### src/rtl/srio_pkg.sv
// srio_pkg
//   Shared definitions for the SRIO ireq arbiter slice: FSM state encoding,
//   ireq AXI-Stream field widths, the default packet length limit and the
//   FTYPE codes used by requesters when building headers.
//   Also provides a small one-hot to index helper used by the arbiter.

package srio_pkg;

  // Arbiter FSM: ARB_s picks an owner, XFER_s forwards that owner's packet.
  typedef enum logic {
    ARB_s  = 1'b0,
    XFER_s = 1'b1
  } arbState_e;

  localparam int IREQ_DATA_W       = 64;
  localparam int IREQ_KEEP_W       = 8;
  localparam int IREQ_USER_W       = 32;

  // One header beat plus 32 data beats (256 B payload).
  localparam int DEFAULT_MAX_BEATS = 33;

  localparam logic [3:0] FTYPE_DOORB = 4'hA;
  localparam logic [3:0] FTYPE_NWR   = 4'h5;

  // Converts a one-hot vector (up to 8 requesters) into its bit index.
  // An all-zero input maps to index 0.
  function automatic logic [2:0] oneHotToIdx(input logic [7:0] oneHot);
    logic [2:0] idx;
    idx = 3'd0;
    for (int i = 0; i < 8; i++) begin
      if (oneHot[i]) begin
        idx = 3'(i);
      end
    end
    return idx;
  endfunction

endpackage

### src/rtl/srio_ireq_arbiter_if.sv
// srio_ireq_arbiter_if
//   Bundles the requester-side AXI-Stream ports and the single core-side
//   ireq AXI-Stream channel of the arbiter.
//   Requester side (packed, requester i at slice i):
//     s_tvalid/s_tready/s_tlast [NUM_REQ], s_tdata [64*NUM_REQ],
//     s_tkeep [8*NUM_REQ], s_tuser [32*NUM_REQ] ({src_id, dest_id})
//   Core side:
//     ireq_tvalid_o, ireq_tready_in, ireq_tlast_o, ireq_tdata_o,
//     ireq_tkeep_o, ireq_tuser_o
//   Modports:
//     master - drives requests and core ready (requesters + core model)
//     slave  - the arbiter itself

interface srio_ireq_arbiter_if #(
  parameter int NUM_REQ = 2
);
  import srio_pkg::*;

  logic [NUM_REQ-1:0]             s_tvalid;
  logic [NUM_REQ-1:0]             s_tready;
  logic [NUM_REQ-1:0]             s_tlast;
  logic [IREQ_DATA_W*NUM_REQ-1:0] s_tdata;
  logic [IREQ_KEEP_W*NUM_REQ-1:0] s_tkeep;
  logic [IREQ_USER_W*NUM_REQ-1:0] s_tuser;

  logic                   ireq_tvalid_o;
  logic                   ireq_tready_in;
  logic                   ireq_tlast_o;
  logic [IREQ_DATA_W-1:0] ireq_tdata_o;
  logic [IREQ_KEEP_W-1:0] ireq_tkeep_o;
  logic [IREQ_USER_W-1:0] ireq_tuser_o;

  modport master (
    output s_tvalid, s_tlast, s_tdata, s_tkeep, s_tuser,
    input  s_tready,
    input  ireq_tvalid_o, ireq_tlast_o, ireq_tdata_o, ireq_tkeep_o, ireq_tuser_o,
    output ireq_tready_in
  );

  modport slave (
    input  s_tvalid, s_tlast, s_tdata, s_tkeep, s_tuser,
    output s_tready,
    output ireq_tvalid_o, ireq_tlast_o, ireq_tdata_o, ireq_tkeep_o, ireq_tuser_o,
    input  ireq_tready_in
  );

endinterface

### src/rtl/srio_ireq_arbiter_rr_pick.sv
// srio_rr_pick
//   Combinational rotate-priority picker. Returns a one-hot grant for the
//   first asserted request found searching upward from ptr_i, wrapping
//   around at NUM_REQ-1.
//   Ports:
//     req_i   [NUM_REQ] request vector
//     ptr_i   [PTR_W]   index with highest priority this cycle
//     grant_o [NUM_REQ] one-hot pick, all zero when no request

module srio_rr_pick #(
  parameter int NUM_REQ = 2,
  parameter int PTR_W   = $clog2(NUM_REQ)
) (
  input  logic [NUM_REQ-1:0] req_i,
  input  logic [PTR_W-1:0]   ptr_i,
  output logic [NUM_REQ-1:0] grant_o
);

  int               sum;
  logic [PTR_W-1:0] idx;

  // Walk offsets from farthest to nearest so the nearest requester at or
  // above the pointer is the one left standing in grant_o.
  always_comb begin
    grant_o = '0;
    sum     = 0;
    idx     = '0;
    for (int k = NUM_REQ - 1; k >= 0; k--) begin
      sum = int'(ptr_i) + k;
      if (sum >= NUM_REQ) begin
        sum = sum - NUM_REQ;
      end
      idx = PTR_W'(sum);
      if (req_i[idx]) begin
        grant_o      = '0;
        grant_o[idx] = 1'b1;
      end
    end
  end

endmodule

### src/rtl/srio_ireq_arbiter.sv
// srio_ireq_arbiter
//   Packet-granular arbiter sharing the SRIO logical-layer ireq channel
//   between NUM_REQ requesters. One owner at a time, the grant is held until
//   the owner's tlast handshake, then ownership rotates round-robin with a
//   one-cycle bubble between packets.
//   Ports:
//     log_clk, log_rst : clock, synchronous active-high reset
//     bus              : srio_ireq_arbiter_if.slave (requester + core streams)
//     grant_o          : one-hot current owner, 0 when idle
//     busy_o           : a packet is in flight
//     overlong_o       : one-cycle pulse when a packet runs past MAX_BEATS
//   Build option:
//     SRIO_IREQ_ARB_DB_PRIO_EN - requester 0 (doorbell path) gets strict
//     priority at arbitration and its packets do not advance the pointer.

module srio_ireq_arbiter
  import srio_pkg::*;
#(
  parameter int NUM_REQ   = 2,
  parameter int MAX_BEATS = DEFAULT_MAX_BEATS
) (
  input  logic                 log_clk,
  input  logic                 log_rst,
  srio_ireq_arbiter_if.slave   bus,
  output logic [NUM_REQ-1:0]   grant_o,
  output logic                 busy_o,
  output logic                 overlong_o
);

  localparam int               PTR_W       = $clog2(NUM_REQ);
  localparam logic [PTR_W-1:0] LAST_IDX    = PTR_W'(NUM_REQ - 1);
  localparam logic [5:0]       OVERLONG_AT = 6'(MAX_BEATS - 1);

  arbState_e        state_q;
  logic [PTR_W-1:0] rrPtr_q;
  logic [PTR_W-1:0] gIdx_q;
  logic [5:0]       beatCnt_q;
  logic [5:0]       beatCnt_d;
  logic [PTR_W-1:0] rrPtr_d;

  logic [NUM_REQ-1:0] pickReq;
  logic [NUM_REQ-1:0] rrPick;
  logic [NUM_REQ-1:0] pick;
  logic               beatXfer;
  logic               beatLast;

  logic [IREQ_DATA_W-1:0] reqData [NUM_REQ];
  logic [IREQ_KEEP_W-1:0] reqKeep [NUM_REQ];
  logic [IREQ_USER_W-1:0] reqUser [NUM_REQ];

  for (genvar i = 0; i < NUM_REQ; i++) begin : g_unpack
    assign reqData[i] = bus.s_tdata[i*IREQ_DATA_W +: IREQ_DATA_W];
    assign reqKeep[i] = bus.s_tkeep[i*IREQ_KEEP_W +: IREQ_KEEP_W];
    assign reqUser[i] = bus.s_tuser[i*IREQ_USER_W +: IREQ_USER_W];
  end

`ifdef SRIO_IREQ_ARB_DB_PRIO_EN
  // Port 0 bypasses the rotation; the rest rotate among themselves.
  assign pickReq = {bus.s_tvalid[NUM_REQ-1:1], 1'b0};
  assign pick    = bus.s_tvalid[0] ? NUM_REQ'(1) : rrPick;
`else
  assign pickReq = bus.s_tvalid;
  assign pick    = rrPick;
`endif

  srio_rr_pick #(
    .NUM_REQ (NUM_REQ),
    .PTR_W   (PTR_W)
  ) u_rr_pick (
    .req_i   (pickReq),
    .ptr_i   (rrPtr_q),
    .grant_o (rrPick)
  );

  assign beatXfer  = (state_q == XFER_s) && bus.s_tvalid[gIdx_q] && bus.ireq_tready_in;
  assign beatLast  = bus.s_tlast[gIdx_q];
  assign beatCnt_d = (beatCnt_q == 6'd63) ? beatCnt_q : beatCnt_q + 6'd1;
  assign rrPtr_d   = (gIdx_q == LAST_IDX) ? '0 : gIdx_q + PTR_W'(1);

  // Zero-latency path from the owner to the core. Payload fields follow
  // the last owner even when idle; only valid, last and ready are gated.
  always_comb begin
    bus.s_tready      = '0;
    bus.ireq_tvalid_o = 1'b0;
    bus.ireq_tlast_o  = 1'b0;
    bus.ireq_tdata_o  = reqData[gIdx_q];
    bus.ireq_tkeep_o  = reqKeep[gIdx_q];
    bus.ireq_tuser_o  = reqUser[gIdx_q];
    if (state_q == XFER_s) begin
      bus.ireq_tvalid_o    = bus.s_tvalid[gIdx_q];
      bus.ireq_tlast_o     = bus.s_tlast[gIdx_q];
      bus.s_tready[gIdx_q] = bus.ireq_tready_in;
    end
  end

  // Arbitration / transfer FSM with registered grant, busy and overlong.
  // The overlong pulse flags the packet but never truncates it.
  always_ff @(posedge log_clk) begin
    if (log_rst) begin
      state_q    <= ARB_s;
      rrPtr_q    <= '0;
      gIdx_q     <= '0;
      beatCnt_q  <= '0;
      grant_o    <= '0;
      busy_o     <= 1'b0;
      overlong_o <= 1'b0;
    end else begin
      overlong_o <= 1'b0;
      case (state_q)
        ARB_s: begin
          if (|bus.s_tvalid) begin
            grant_o <= pick;
            gIdx_q  <= PTR_W'(oneHotToIdx(8'(pick)));
            busy_o  <= 1'b1;
            state_q <= XFER_s;
          end
        end
        XFER_s: begin
          if (beatXfer) begin
            if (beatLast) begin
`ifdef SRIO_IREQ_ARB_DB_PRIO_EN
              if (gIdx_q != '0) begin
                rrPtr_q <= rrPtr_d;
              end
`else
              rrPtr_q <= rrPtr_d;
`endif
              grant_o   <= '0;
              busy_o    <= 1'b0;
              beatCnt_q <= '0;
              state_q   <= ARB_s;
            end else begin
              if (beatCnt_q == OVERLONG_AT) begin
                overlong_o <= 1'b1;
              end
              beatCnt_q <= beatCnt_d;
            end
          end
        end
        default: state_q <= ARB_s;
      endcase
    end
  end

endmodule

### src/flat_wrapper.sv
// flat-port wrapper written by rule: the top's interface ports become plain ports
module srio_ireq_arbiter_flat import srio_pkg::*;
#(
  parameter int NUM_REQ   = 2,
  parameter int MAX_BEATS = DEFAULT_MAX_BEATS
)
  (log_clk, log_rst, grant_o, busy_o, overlong_o, bus_s_tvalid, bus_s_tlast, bus_s_tdata, bus_s_tkeep, bus_s_tuser, bus_s_tready, bus_ireq_tvalid_o, bus_ireq_tlast_o, bus_ireq_tdata_o, bus_ireq_tkeep_o, bus_ireq_tuser_o, bus_ireq_tready_in);
  srio_ireq_arbiter_if #(.NUM_REQ(NUM_REQ)) bus_i ();
  input  logic log_clk;
  input  logic log_rst;
  output logic [NUM_REQ-1:0] grant_o;
  output logic busy_o;
  output logic overlong_o;
  input wire logic [$bits(bus_i.s_tvalid)-1:0] bus_s_tvalid;
  input wire logic [$bits(bus_i.s_tlast)-1:0] bus_s_tlast;
  input wire logic [$bits(bus_i.s_tdata)-1:0] bus_s_tdata;
  input wire logic [$bits(bus_i.s_tkeep)-1:0] bus_s_tkeep;
  input wire logic [$bits(bus_i.s_tuser)-1:0] bus_s_tuser;
  output wire logic [$bits(bus_i.s_tready)-1:0] bus_s_tready;
  output wire logic [$bits(bus_i.ireq_tvalid_o)-1:0] bus_ireq_tvalid_o;
  output wire logic [$bits(bus_i.ireq_tlast_o)-1:0] bus_ireq_tlast_o;
  output wire logic [$bits(bus_i.ireq_tdata_o)-1:0] bus_ireq_tdata_o;
  output wire logic [$bits(bus_i.ireq_tkeep_o)-1:0] bus_ireq_tkeep_o;
  output wire logic [$bits(bus_i.ireq_tuser_o)-1:0] bus_ireq_tuser_o;
  input wire logic [$bits(bus_i.ireq_tready_in)-1:0] bus_ireq_tready_in;
  assign bus_i.s_tvalid = bus_s_tvalid;
  assign bus_i.s_tlast = bus_s_tlast;
  assign bus_i.s_tdata = bus_s_tdata;
  assign bus_i.s_tkeep = bus_s_tkeep;
  assign bus_i.s_tuser = bus_s_tuser;
  assign bus_s_tready = bus_i.s_tready;
  assign bus_ireq_tvalid_o = bus_i.ireq_tvalid_o;
  assign bus_ireq_tlast_o = bus_i.ireq_tlast_o;
  assign bus_ireq_tdata_o = bus_i.ireq_tdata_o;
  assign bus_ireq_tkeep_o = bus_i.ireq_tkeep_o;
  assign bus_ireq_tuser_o = bus_i.ireq_tuser_o;
  assign bus_i.ireq_tready_in = bus_ireq_tready_in;
  srio_ireq_arbiter #(.NUM_REQ(NUM_REQ), .MAX_BEATS(MAX_BEATS)) u_core (.log_clk(log_clk), .log_rst(log_rst), .bus(bus_i), .grant_o(grant_o), .busy_o(busy_o), .overlong_o(overlong_o));
endmodule
### config.mk
export PLATFORM = ihp-sg13g2
export DESIGN_NAME = srio_ireq_arbiter_flat
export DESIGN_NICKNAME = d
export VERILOG_FILES = /design/src/rtl/srio_pkg.sv /design/src/rtl/srio_ireq_arbiter_if.sv /design/src/rtl/srio_ireq_arbiter_rr_pick.sv /design/src/rtl/srio_ireq_arbiter.sv /design/src/flat_wrapper.sv
export SDC_FILE = /design/constraint.sdc
export NUM_CORES = 1
export LEC_CHECK = 0
export BUFFER_PORTS_ARGS = -buffer_cell sg13g2_buf_2
export CAP_MARGIN = 10
export CELL_PAD_IN_SITES_DETAIL_PLACEMENT = 2
export CELL_PAD_IN_SITES_GLOBAL_PLACEMENT = 2
export CORE_MARGIN = 22
export CORE_UTILIZATION = 13
export DETAILED_ROUTE_END_ITERATION = 8
export PLACE_DENSITY = 0.83
export SYNTH_ARGS = -nofsm -noshare
export SYNTH_HDL_FRONTEND = slang
export SYNTH_SLANG_ARGS = --single-unit
### constraint.sdc
create_clock -name log_clk -period 0.8 [get_ports log_clk]
set_input_delay 0.04 -clock log_clk [delete_from_list [all_inputs] [get_ports log_clk]]
set_output_delay 0.04 -clock log_clk [all_outputs]
set_load 0.005 [all_outputs]
==> impl_metrics.env, run 1 <==
export IMPL_timing_hold_ws_ps=106
export IMPL_crit_required_ps=800
export IMPL_metal2_usage=0.169
export IMPL_antenna_found_initial=0
export IMPL_finalHoldViolations=0
export IMPL_cts_root_buf="buf_8"
export IMPL_cts_max_level=1
export IMPL_setup_viol_count_final=119
export IMPL_p_total_mw=2.92
export IMPL_final_core_util=0.305
export IMPL_metal2Wirelength_mm=12.9
export IMPL_taps=0
export IMPL_dpl_hpwl_mm=21.2
export IMPL_die_y_microns=205
export IMPL_syn_cell_area_sq_um=3350
export IMPL_finalWorstSetupSlack_ps=-183
export IMPL_wirelength_mm=24.4
export IMPL_num_io_pins=327
export IMPL_maxSlewHeadroom=0.929
export IMPL_fmax_ghz=1.02
export IMPL_grt_util_metal3=0.118
export IMPL_synth_warning_count=1
export IMPL_syn_inst=201
export IMPL_yosys_top_cells_area="mux2_1 (56%), dfrbpq_1 (19%), a21oi_1 (4.1%)"
export IMPL_status="finished with violations"
export IMPL_clk_pin_slew_ps=30
export IMPL_worstReg2RegEnd="u_core.beatCnt_q[4]"
export IMPL_grt_ovfl_total=0
export IMPL_hold_buffers=0
export IMPL_maxCapViolCount=0
export IMPL_wl_per_cell_microns=41.0
export IMPL_critPathMaxFanout=7
export IMPL_p_per_area_nw_per_um2=376
export IMPL_viasPerCell=4.90
export IMPL_final_cell_area_sq_um=7770
export IMPL_synth_top_area_frac=0.563
export IMPL_crit_arrival_ps=990
export IMPL_die_width_microns=205
export IMPL_layoutNonFillerInstCount=594
export IMPL_fin_crit_sh=1.23
export IMPL_min_delay_path_depth=2
export IMPL_slew_viol_final=0
export IMPL_core_sq_um=25500
export IMPL_tns_ps=-12400
export IMPL_final_common_cell="buf_2"
export IMPL_crit_path_end_kind="register"
export IMPL_syn_to_final_growth_pct=132
export IMPL_hold_path_class="input pin to register"
export IMPL_clock_latency_ps=130
export IMPL_placementRows=42
export IMPL_synth_cell_types=26
export IMPL_top_usage_layer="Metal2"
export IMPL_ys_seq_elements=13
export IMPL_tritoncts="built"
export IMPL_wl_metal3_mm=11.4
export IMPL_cts_buffers=3
export IMPL_worstMarginPinSlew_ps=178
export IMPL_place_area_sq_um=6690
export IMPL_layout_drive_gt1_share=0.665
export IMPL_grt_max_degree=9
export IMPL_vias=2909
export IMPL_ff2ff_path_depth=6
export IMPL_yosysTopAreaCell="mux2_1"
export IMPL_start_kind="register"
export IMPL_hp_start="log_rst"
export IMPL_die_area_sq_um=41800
export IMPL_grt_first_pass_wirelength_mm=31.0
export IMPL_detail_route_first_pass_iterations=4
export IMPL_fin_worst_skew_ps=0.332
export IMPL_dp_slack_ps=-111
export IMPL_vdd_drop_max_mv=8.29
export IMPL_antenna_cells=0
export IMPL_p_leak_nw=1160
export IMPL_violations="setup timing"
export IMPL_dp_cells=564
export IMPL_place_gp_congestion=0.690
export IMPL_nNetsFinal=810
export IMPL_grt_usage=0.0705
export IMPL_final_cell_mix="buf_2 (331), mux2_1 (104), buf_8 (26)"
export IMPL_reg2reg_slack_ps=-180
export IMPL_critPathKind="register to register"
export IMPL_rsz0062_at_grt="true"
export IMPL_syn_area_per_cell_sq_um=16.7
export IMPL_use_metal4=0
export IMPL_grt_pass1_vias=3198
export IMPL_clkSinkCount=13
export IMPL_cts_max_path_buffers=2
export IMPL_min_to="u_core.beatCnt_q[0]"
export IMPL_drc_errors=0
export IMPL_drtIter0Drc=93
export IMPL_io_buffer_count=326
export IMPL_start_util=0.132
export IMPL_drv_fanout=0
export IMPL_drt_antenna_violating_nets=0
export IMPL_crit_reg2reg_launch="u_core.gIdx_q"
export IMPL_yosysSeqAreaShare=0.190
export IMPL_fin_crit_ps=983
export IMPL_routed_wl_metal4_microns=85
-- layer usage --
| layer | vias up | share of wire |
|---|---|---|
| Metal5 | - | 0 |
| Metal4 | 0 | 0.0035 |
| Metal3 | 12 | 0.47 |
| Metal2 | 1378 | 0.53 |
| Metal1 | 1519 | - |
-- critical path, cell delays in order, from the launching register on --
cell and delay [ps]:
dfrbpq_2 220, buf_1 80, mux2_2 160, and2_2 160, buf_2 110, a21oi_2 60
nor3_2 60
-- power by group --
part	total, mW	switching, mW	internal, mW
clock	0.451	0.169	0.281
sequential	0.915	0.0109	0.904
combinational	1.56	0.554	1.00
-- Yosys cell counts --
cell	count
mux2_1	104
a21oi_1	15
dfrbpq_1	13
nand3_1	8
buf_2	7
nand2_1	7
o21ai_1	7
and2_1	5
buf_4	5
inv_1	5
nor3_1	4
nor2_1	3
buf_8	2
nand2_2	2
nand4_1	2
nor2b_2	2
and3_1	1
and4_1	1
buf_1	1
mux2_2	1
nand2b_1	1
nor2b_1	1
nor4_1	1
nor4_2	1
or2_1	1
tiehi	1
-- state kept, by name, indices dropped and copies added (netlist names) --
register / cells
u_core.grant_o: 2
u_core.beatCnt_q: 6
u_core.state_q: 1
u_core.rrPtr_q: 1
u_core.gIdx_q: 1
u_core.overlong_o: 1
u_core.busy_o: 1
-- worst max-delay path by stage --
stage | startpoint | to | slack, ps | cells past startpoint
after floorplan | u_core.gIdx_q | u_core.overlong_o | 5 | 5
final | u_core.gIdx_q | u_core.beatCnt_q[4] | -180 | 6
after detailed placement | u_core.gIdx_q | u_core.beatCnt_q[2] | -110 | 6
after CTS | u_core.gIdx_q | bus_ireq_tdata_o[35] | -190 | 5
after global routing | u_core.gIdx_q | u_core.beatCnt_q[4] | -230 | 6
after global placement | u_core.gIdx_q | u_core.beatCnt_q[1] | -90 | 6
-- cell type report --
class                           instances  area [sq um]
Tie cell                               13          94.3
Inverter                                5          27.2
Fill cell                            1850         17700
Clock inverter                          1          5.44
Sequential cell                        13           639
Clock buffer                            3          70.8
Timing Repair Buffer                  392          4350
Multi-Input combinational cell        167          2570
-- repair_timing --
| item | CTS | global route |
|---|---|---|
| gates cloned | 0 | 0 |
| endpoints found under the setup margin | 121 | 120 |
| pin swaps | 4 | 2 |
| setup buffers | 16 | 13 |
| resized for setup | 52 | 31 |
-- logic make-up after synthesis --
logic type,count (synthesis),share of synthesized area
muxes,105,0.569
and+or+nand+nor,40,0.114
AOI/OAI and AO/OA,22,0.0596
buffers and inverters,20,0.0650
DFF,13,0.190
other,1,0.00217
Power figures use the tool's default switching activity.
==> inputs of run 2 (changes only) <==
--- a/config.mk
+++ b/config.mk
@@ -9,8 +9,10 @@
 export CAP_MARGIN = 10
 export CELL_PAD_IN_SITES_DETAIL_PLACEMENT = 2
 export CELL_PAD_IN_SITES_GLOBAL_PLACEMENT = 2
+export CORE_ASPECT_RATIO = 0.75
 export CORE_MARGIN = 22
 export CORE_UTILIZATION = 13
+export CTS_CLUSTER_DIAMETER = 40
 export DETAILED_ROUTE_END_ITERATION = 8
 export PLACE_DENSITY = 0.83
 export SYNTH_ARGS = -nofsm -noshare
==> run 2 against run 1 <==
The run still ends with setup timing unresolved. Total power about the same. Register-to-register slack worse by 30 ps. Global-route usage about the same. Fmax fell by 2.9%. Die area rose by 0.35%. Clock-buffer cell count is the same. Largest power group unchanged. Highest routed layer unchanged.
==> impl_metrics.env, run 2 (synthesized netlist as in run 1, its figures left out) <==
export IMPL_cts_root_buf="buf_8"
export IMPL_violations="setup timing"
export IMPL_tritoncts="built"
export IMPL_power_frac_comb=0.529
export IMPL_place_gp_congestion=0.644
export IMPL_drtIter0Drc=175
export IMPL_taps=0
export IMPL_layoutNonFillerInstCount=594
export IMPL_crit_path_end_kind="register"
export IMPL_critPathKind="register to register"
export IMPL_die_width_microns=229
export IMPL_grt_ovfl_total=0
export IMPL_finalHoldViolations=0
export IMPL_pwr_share_seq=0.313
export IMPL_drv_fanout=0
export IMPL_reg_largest_list="u_core.beatCnt_q: 6 flops, u_core.grant_o: 2 flops"
export IMPL_vias=2966
export IMPL_p_per_area_nw_per_um2=377
export IMPL_path_buf_inv=2
export IMPL_grt_max_degree=9
export IMPL_dp_slack_ps=-382
export IMPL_p_leak_nw=1150
export IMPL_placementRows=36
export IMPL_multiInputGateArea_sq_um=2540
export IMPL_hold_path_class="input pin to register"
export IMPL_clk_pin_slew_ps=30
export IMPL_dpl_hpwl_mm=21.6
export IMPL_p_int_mw=2.18
export IMPL_grt_pass1_vias=3194
export IMPL_top_register="u_core.beatCnt_q"
export IMPL_die_area_sq_um=42000
export IMPL_syn_to_final_growth_pct=131
export IMPL_crit_chain="buf_2 -> mux2_2 -> and2_2 -> buf_1 -> nand3_1 -> a21oi_1"
export IMPL_critPathMaxFanout=5
export IMPL_tns_ps=-14640
export IMPL_slowest_delay_ps=200
export IMPL_cts_max_level=1
export IMPL_path_delay_family="simple AND/OR/NAND/NOR gates"
export IMPL_cts_max_path_buffers=2
export IMPL_finalWorstSetupSlack_ps=-212
export IMPL_fin_crit_sh=1.26
export IMPL_rsz0062_at_grt="true"
export IMPL_regArea_sq_um=639
export IMPL_fin_crit_ps=1010
export IMPL_hold_buffers=0
export IMPL_detail_route_first_pass_iterations=4
export IMPL_routed_wl_metal4_microns=281
export IMPL_io_buffer_count=326
export IMPL_switching_power_mw=0.739
export IMPL_wl_per_cell_microns=41.8
export IMPL_fill_cells=1835
export IMPL_clock_latency_ps=130
export IMPL_vdd_drop_max_mv=4.26
export IMPL_crit_required_ps=810
export IMPL_maxCapViolCount=0
export IMPL_wirelength_mm=24.8
export IMPL_final_core_util=0.308
export IMPL_viasPerCell=4.99
export IMPL_fin_worst_skew_ps=1.22
export IMPL_fmax_ghz=0.988
export IMPL_core_sq_um=25200
export IMPL_die_y_microns=183
export IMPL_nNetsFinal=810
export IMPL_antenna_cells=0
export IMPL_final_common_cell="buf_2"
export IMPL_grt_usage=0.0704
export IMPL_final_cell_mix="buf_2 (335), mux2_1 (103), buf_1 (31)"
export IMPL_maxSlewHeadroom=0.913
export IMPL_crit_arrival_ps=1020
export IMPL_layout_drive_gt1_share=0.645
export IMPL_clkPwrFrac=0.158
export IMPL_antenna_found_initial=0
export IMPL_p_total_mw=2.92
export IMPL_slew_viol_final=0
export IMPL_dp_cells=566
export IMPL_largest_reg_flops=6
export IMPL_worstMarginPinSlew_ps=218
export IMPL_wl_metal3_mm=10.1
export IMPL_start_kind="register"
export IMPL_metal2Wirelength_mm=14.4
export IMPL_clkSinkCount=13
export IMPL_swShare=0.253
export IMPL_drt_antenna_violating_nets=0
export IMPL_grt_first_pass_wirelength_mm=31.4
export IMPL_setup_viol_count_final=118
export IMPL_drc_errors=0
export IMPL_cpMaxStageDelayCell="dfrbpq_2"
export IMPL_status="finished with violations"
export IMPL_num_io_pins=327
export IMPL_cts_buffers=3
export IMPL_start_util=0.133
==> run 2: cell count changes in the layout (fill, tap and decap cells not counted), moves of 4 or more <==
cell	delta
buf_1	+7
a21oi_2	-4
a21oi_1	+4
buf_16	+9
buf_2	+4
buf_8	-20
==> run 2: cell type report <==
class / count / area share
tie: 13 / 0.0122
clock inverter: 1 / 0.000702
timing repair buffer: 392 / 0.564
clock buffer: 3 / 0.00912
multi-input combinational: 167 / 0.327
inverter: 5 / 0.00374
sequential: 13 / 0.0823
==> run 2: worst paths after layout <==
path | startpoint | end | slack, ps | depth (start not counted)
max | u_core.gIdx_q | u_core.beatCnt_q[5] | -210 | 6
min | log_rst | u_core.rrPtr_q | 70 | 2
min reg2reg | u_core.grant_o[0] | u_core.grant_o[0] | 320 | 2
max reg2reg | u_core.gIdx_q | u_core.beatCnt_q[5] | -210 | 6
==> run 2: power by group through the flow <==
stage          clock (mW)  combinational (mW)  sequential, mW
3_5_place_dp            0                1.32           0.923
4_1_cts             0.465                1.41           0.913
2_1_floorplan           0               0.472           0.920
5_1_grt             0.493                1.65           0.914
3_3_place_gp            0                1.28           0.921
6_report            0.462                1.55           0.913
==> run 2: repair_timing <==
item,CTS,global route
hold endpoints to repair,0,0
setup buffers,14,14
resized for setup,25,43
setup endpoints to repair,117,121
cloned,0,0
pin swaps,1,8
==> run 2: stage by stage <==
| step | cell area [sq um] | hold WS [ps] |
|---|---|---|
| floorplan | 3450 | 141 |
| global placement | 6740 | 207 |
| detailed placement | 6750 | 200 |
| CTS | 7170 | 58.7 |
| global route | 7760 | 76.1 |
| finish | 7760 | 71.8 |
==> run 2: per-layer routing <==
metal	global-route usage	share of wire	up-vias
Metal1	-	-	1530
Metal2	0.185	0.58	1394
Metal3	0.105	0.41	42
Metal4	0.000315	0.011	0
Metal5	0	0	-
==> inputs of run 3 (changes only) <==
--- a/config.mk
+++ b/config.mk
@@ -10,10 +10,11 @@
 export CELL_PAD_IN_SITES_DETAIL_PLACEMENT = 2
 export CELL_PAD_IN_SITES_GLOBAL_PLACEMENT = 2
 export CORE_ASPECT_RATIO = 0.75
-export CORE_MARGIN = 22
+export CORE_MARGIN = 25
 export CORE_UTILIZATION = 13
 export CTS_CLUSTER_DIAMETER = 40
 export DETAILED_ROUTE_END_ITERATION = 8
+export GPL_TIMING_DRIVEN = 0
 export PLACE_DENSITY = 0.83
 export SYNTH_ARGS = -nofsm -noshare
 export SYNTH_HDL_FRONTEND = slang
==> run 3 against run 2 <==
The run still ends with setup timing unresolved. Wire length up 2.7%. Highest routed layer unchanged. First-iteration DRC count decreased by 35%. Clock-buffer cell count did not move. Hold slack better by 47 ps. Sequential power about the same. Fmax is 4.3% lower.
==> impl_metrics.env, run 3 (synthesized netlist as in run 1, its figures left out) <==
export IMPL_setup_viol_count_final=120
export IMPL_taps=0
export IMPL_clkSinkCount=13
export IMPL_crit_chain="buf_8 -> buf_16 -> buf_1 -> buf_8 -> buf_8 -> buf_16 -> mux2_1 -> buf_2"
export IMPL_clk_pin_slew_ps=30
export IMPL_grt_pass1_vias=3228
export IMPL_cts_buffers=3
export IMPL_place_area_sq_um=6520
export IMPL_violations="setup timing"
export IMPL_io_buffer_count=326
export IMPL_clkPwrFrac=0.152
export IMPL_drt_antenna_violating_nets=0
export IMPL_power_frac_comb=0.536
export IMPL_p_leak_nw=1150
export IMPL_wl_metal3_mm=11.4
export IMPL_drv_fanout=0
export IMPL_crit_arrival_ps=1020
export IMPL_p_per_area_nw_per_um2=380
export IMPL_worstReg2RegEnd="u_core.grant_o[0]"
export IMPL_timing_hold_ws_ps=119
export IMPL_final_core_util=0.307
export IMPL_reg_largest_list="u_core.beatCnt_q: 6 flops, u_core.grant_o: 2 flops"
export IMPL_antenna_found_initial=0
export IMPL_pwr_share_seq=0.312
export IMPL_worstMarginPinSlew_ps=234
export IMPL_reg2reg_slack_ps=-230
export IMPL_startpoint="u_core.gIdx_q"
export IMPL_p_int_mw=2.20
export IMPL_antenna_cells=0
export IMPL_layout_drive_gt1_share=0.675
export IMPL_cts_max_path_buffers=2
export IMPL_num_io_pins=327
export IMPL_die_area_sq_um=44500
export IMPL_metal2Wirelength_mm=14.0
export IMPL_cts_root_buf="buf_8"
export IMPL_maxCapViolCount=0
export IMPL_highest_layer="Metal4"
export IMPL_critPathMaxFanout=8
export IMPL_crit_required_ps=760
export IMPL_swShare=0.251
export IMPL_core_sq_um=25100
export IMPL_syn_to_final_growth_pct=130
export IMPL_cts_max_level=1
export IMPL_slowest_delay_ps=190
export IMPL_wl_per_cell_microns=44.0
export IMPL_routed_wl_metal4_microns=68
export IMPL_slew_viol_final=0
export IMPL_grt_ovfl_total=0
export IMPL_grt_usage=0.0703
export IMPL_finalHoldViolations=0
export IMPL_top_register="u_core.beatCnt_q"
export IMPL_crit_top_cell="buf_8"
export IMPL_fin_worst_skew_ps=1.19
export IMPL_final_cell_mix="buf_2 (330), mux2_1 (103), buf_8 (21)"
export IMPL_status="finished with violations"
export IMPL_fin_crit_ps=1060
export IMPL_fin_crit_sh=1.32
export IMPL_start_kind="register"
export IMPL_dp_cells=554
export IMPL_critPathKind="register to primary output"
export IMPL_final_cell_area_sq_um=7720
export IMPL_fmax_ghz=0.946
export IMPL_path_delay_family="buffers and inverters"
export IMPL_die_y_microns=189
export IMPL_finalWorstSetupSlack_ps=-258
export IMPL_min_to="u_core.overlong_o"
export IMPL_placementRows=36
export IMPL_maxSlewHeadroom=0.907
export IMPL_die_width_microns=235
export IMPL_crit_reg2reg_launch="u_core.gIdx_q"
export IMPL_layoutNonFillerInstCount=579
export IMPL_viasPerCell=5.05
export IMPL_ff2ff_path_depth=9
export IMPL_path_buf_inv=7
export IMPL_dpl_hpwl_mm=22.9
export IMPL_place_gp_congestion=0.661
export IMPL_clock_latency_ps=130
export IMPL_detail_route_first_pass_iterations=4
export IMPL_cpMaxStageDelayCell="dfrbpq_2"
export IMPL_start_util=0.133
export IMPL_hp_start="log_rst"
export IMPL_crit_path_end_kind="primary output"
export IMPL_hold_path_class="input pin to register"
export IMPL_drc_errors=0
export IMPL_nNetsFinal=795
export IMPL_rsz0062_at_grt="true"
export IMPL_min_delay_path_depth=4
export IMPL_tritoncts="built"
export IMPL_wirelength_mm=25.5
export IMPL_vias=2923
export IMPL_largest_reg_flops=6
export IMPL_vdd_drop_max_mv=2.59
export IMPL_switching_power_mw=0.738
export IMPL_final_common_cell="buf_2"
export IMPL_grt_first_pass_wirelength_mm=32.9
export IMPL_drtIter0Drc=114
export IMPL_grt_max_degree=9
## run 3: area by class of cell
cell class                 count  area, sq um
sequential                    13          639
timing repair buffer         365         3940
tie                           13         94.3
fill                        1812        17400
clock inverter                 1         5.44
multi-input combinational    167         2560
inverter                       5         27.2
buffer                        12          383
clock buffer                   3         70.8
## run 3: power groups by stage
stage	Clock [mW]	Combinational (mW)	Sequential, mW
after floorplan	0	0.472	0.920
after CTS	0.463	1.53	0.915
after global placement	0	1.24	0.923
after global routing	0.492	1.68	0.916
final	0.447	1.57	0.915
after detailed placement	0	1.30	0.924
## run 3: worst max path at each step
stage | end | cells past startpoint
finish | bus_ireq_tuser_o[27] | 8
global route | bus_ireq_tdata_o[55] | 7
CTS | bus_ireq_tdata_o[22] | 8
detailed placement | bus_ireq_tdata_o[27] | 8
global placement | u_core.grant_o[0] | 4
floorplan | u_core.overlong_o | 5
## run 3: tightest hold or removal path: cells and delay by family
| family | cells | cell delay, ps |
|---|---|---|
| AND/OR/NAND/NOR | 3 | 110 |
| buffers and inverters | 1 | 60 |
## run 3: per-stage QoR
step / setup TNS (ps) / setup slack, ps / power (mW)
after floorplan: 0 / 4.53 / 1.39
after CTS: -24560 / -266 / 2.90
after detailed placement: -56020 / -913 / 2.22
final: -24470 / -258 / 2.93
after global placement: -3800 / -147 / 2.16
after global routing: -31510 / -318 / 3.09
## run 3: metal layers
| metal | global-route usage | up-vias |
|---|---|---|
| Metal1 | - | 1498 |
| Metal4 | 0 | 0 |
| Metal2 | 0.176 | 1403 |
| Metal5 | 0 | - |
| Metal3 | 0.112 | 22 |
## run 3: what timing repair did
| action | 4_1_cts | 5_1_grt |
|---|---|---|
| gates cloned | 0 | 0 |
| pin swaps | 8 | 6 |
| resized for setup | 85 | 29 |
| setup buffers | 16 | 9 |
| hold buffers | 0 | 0 |
| setup endpoints to repair | 120 | 121 |
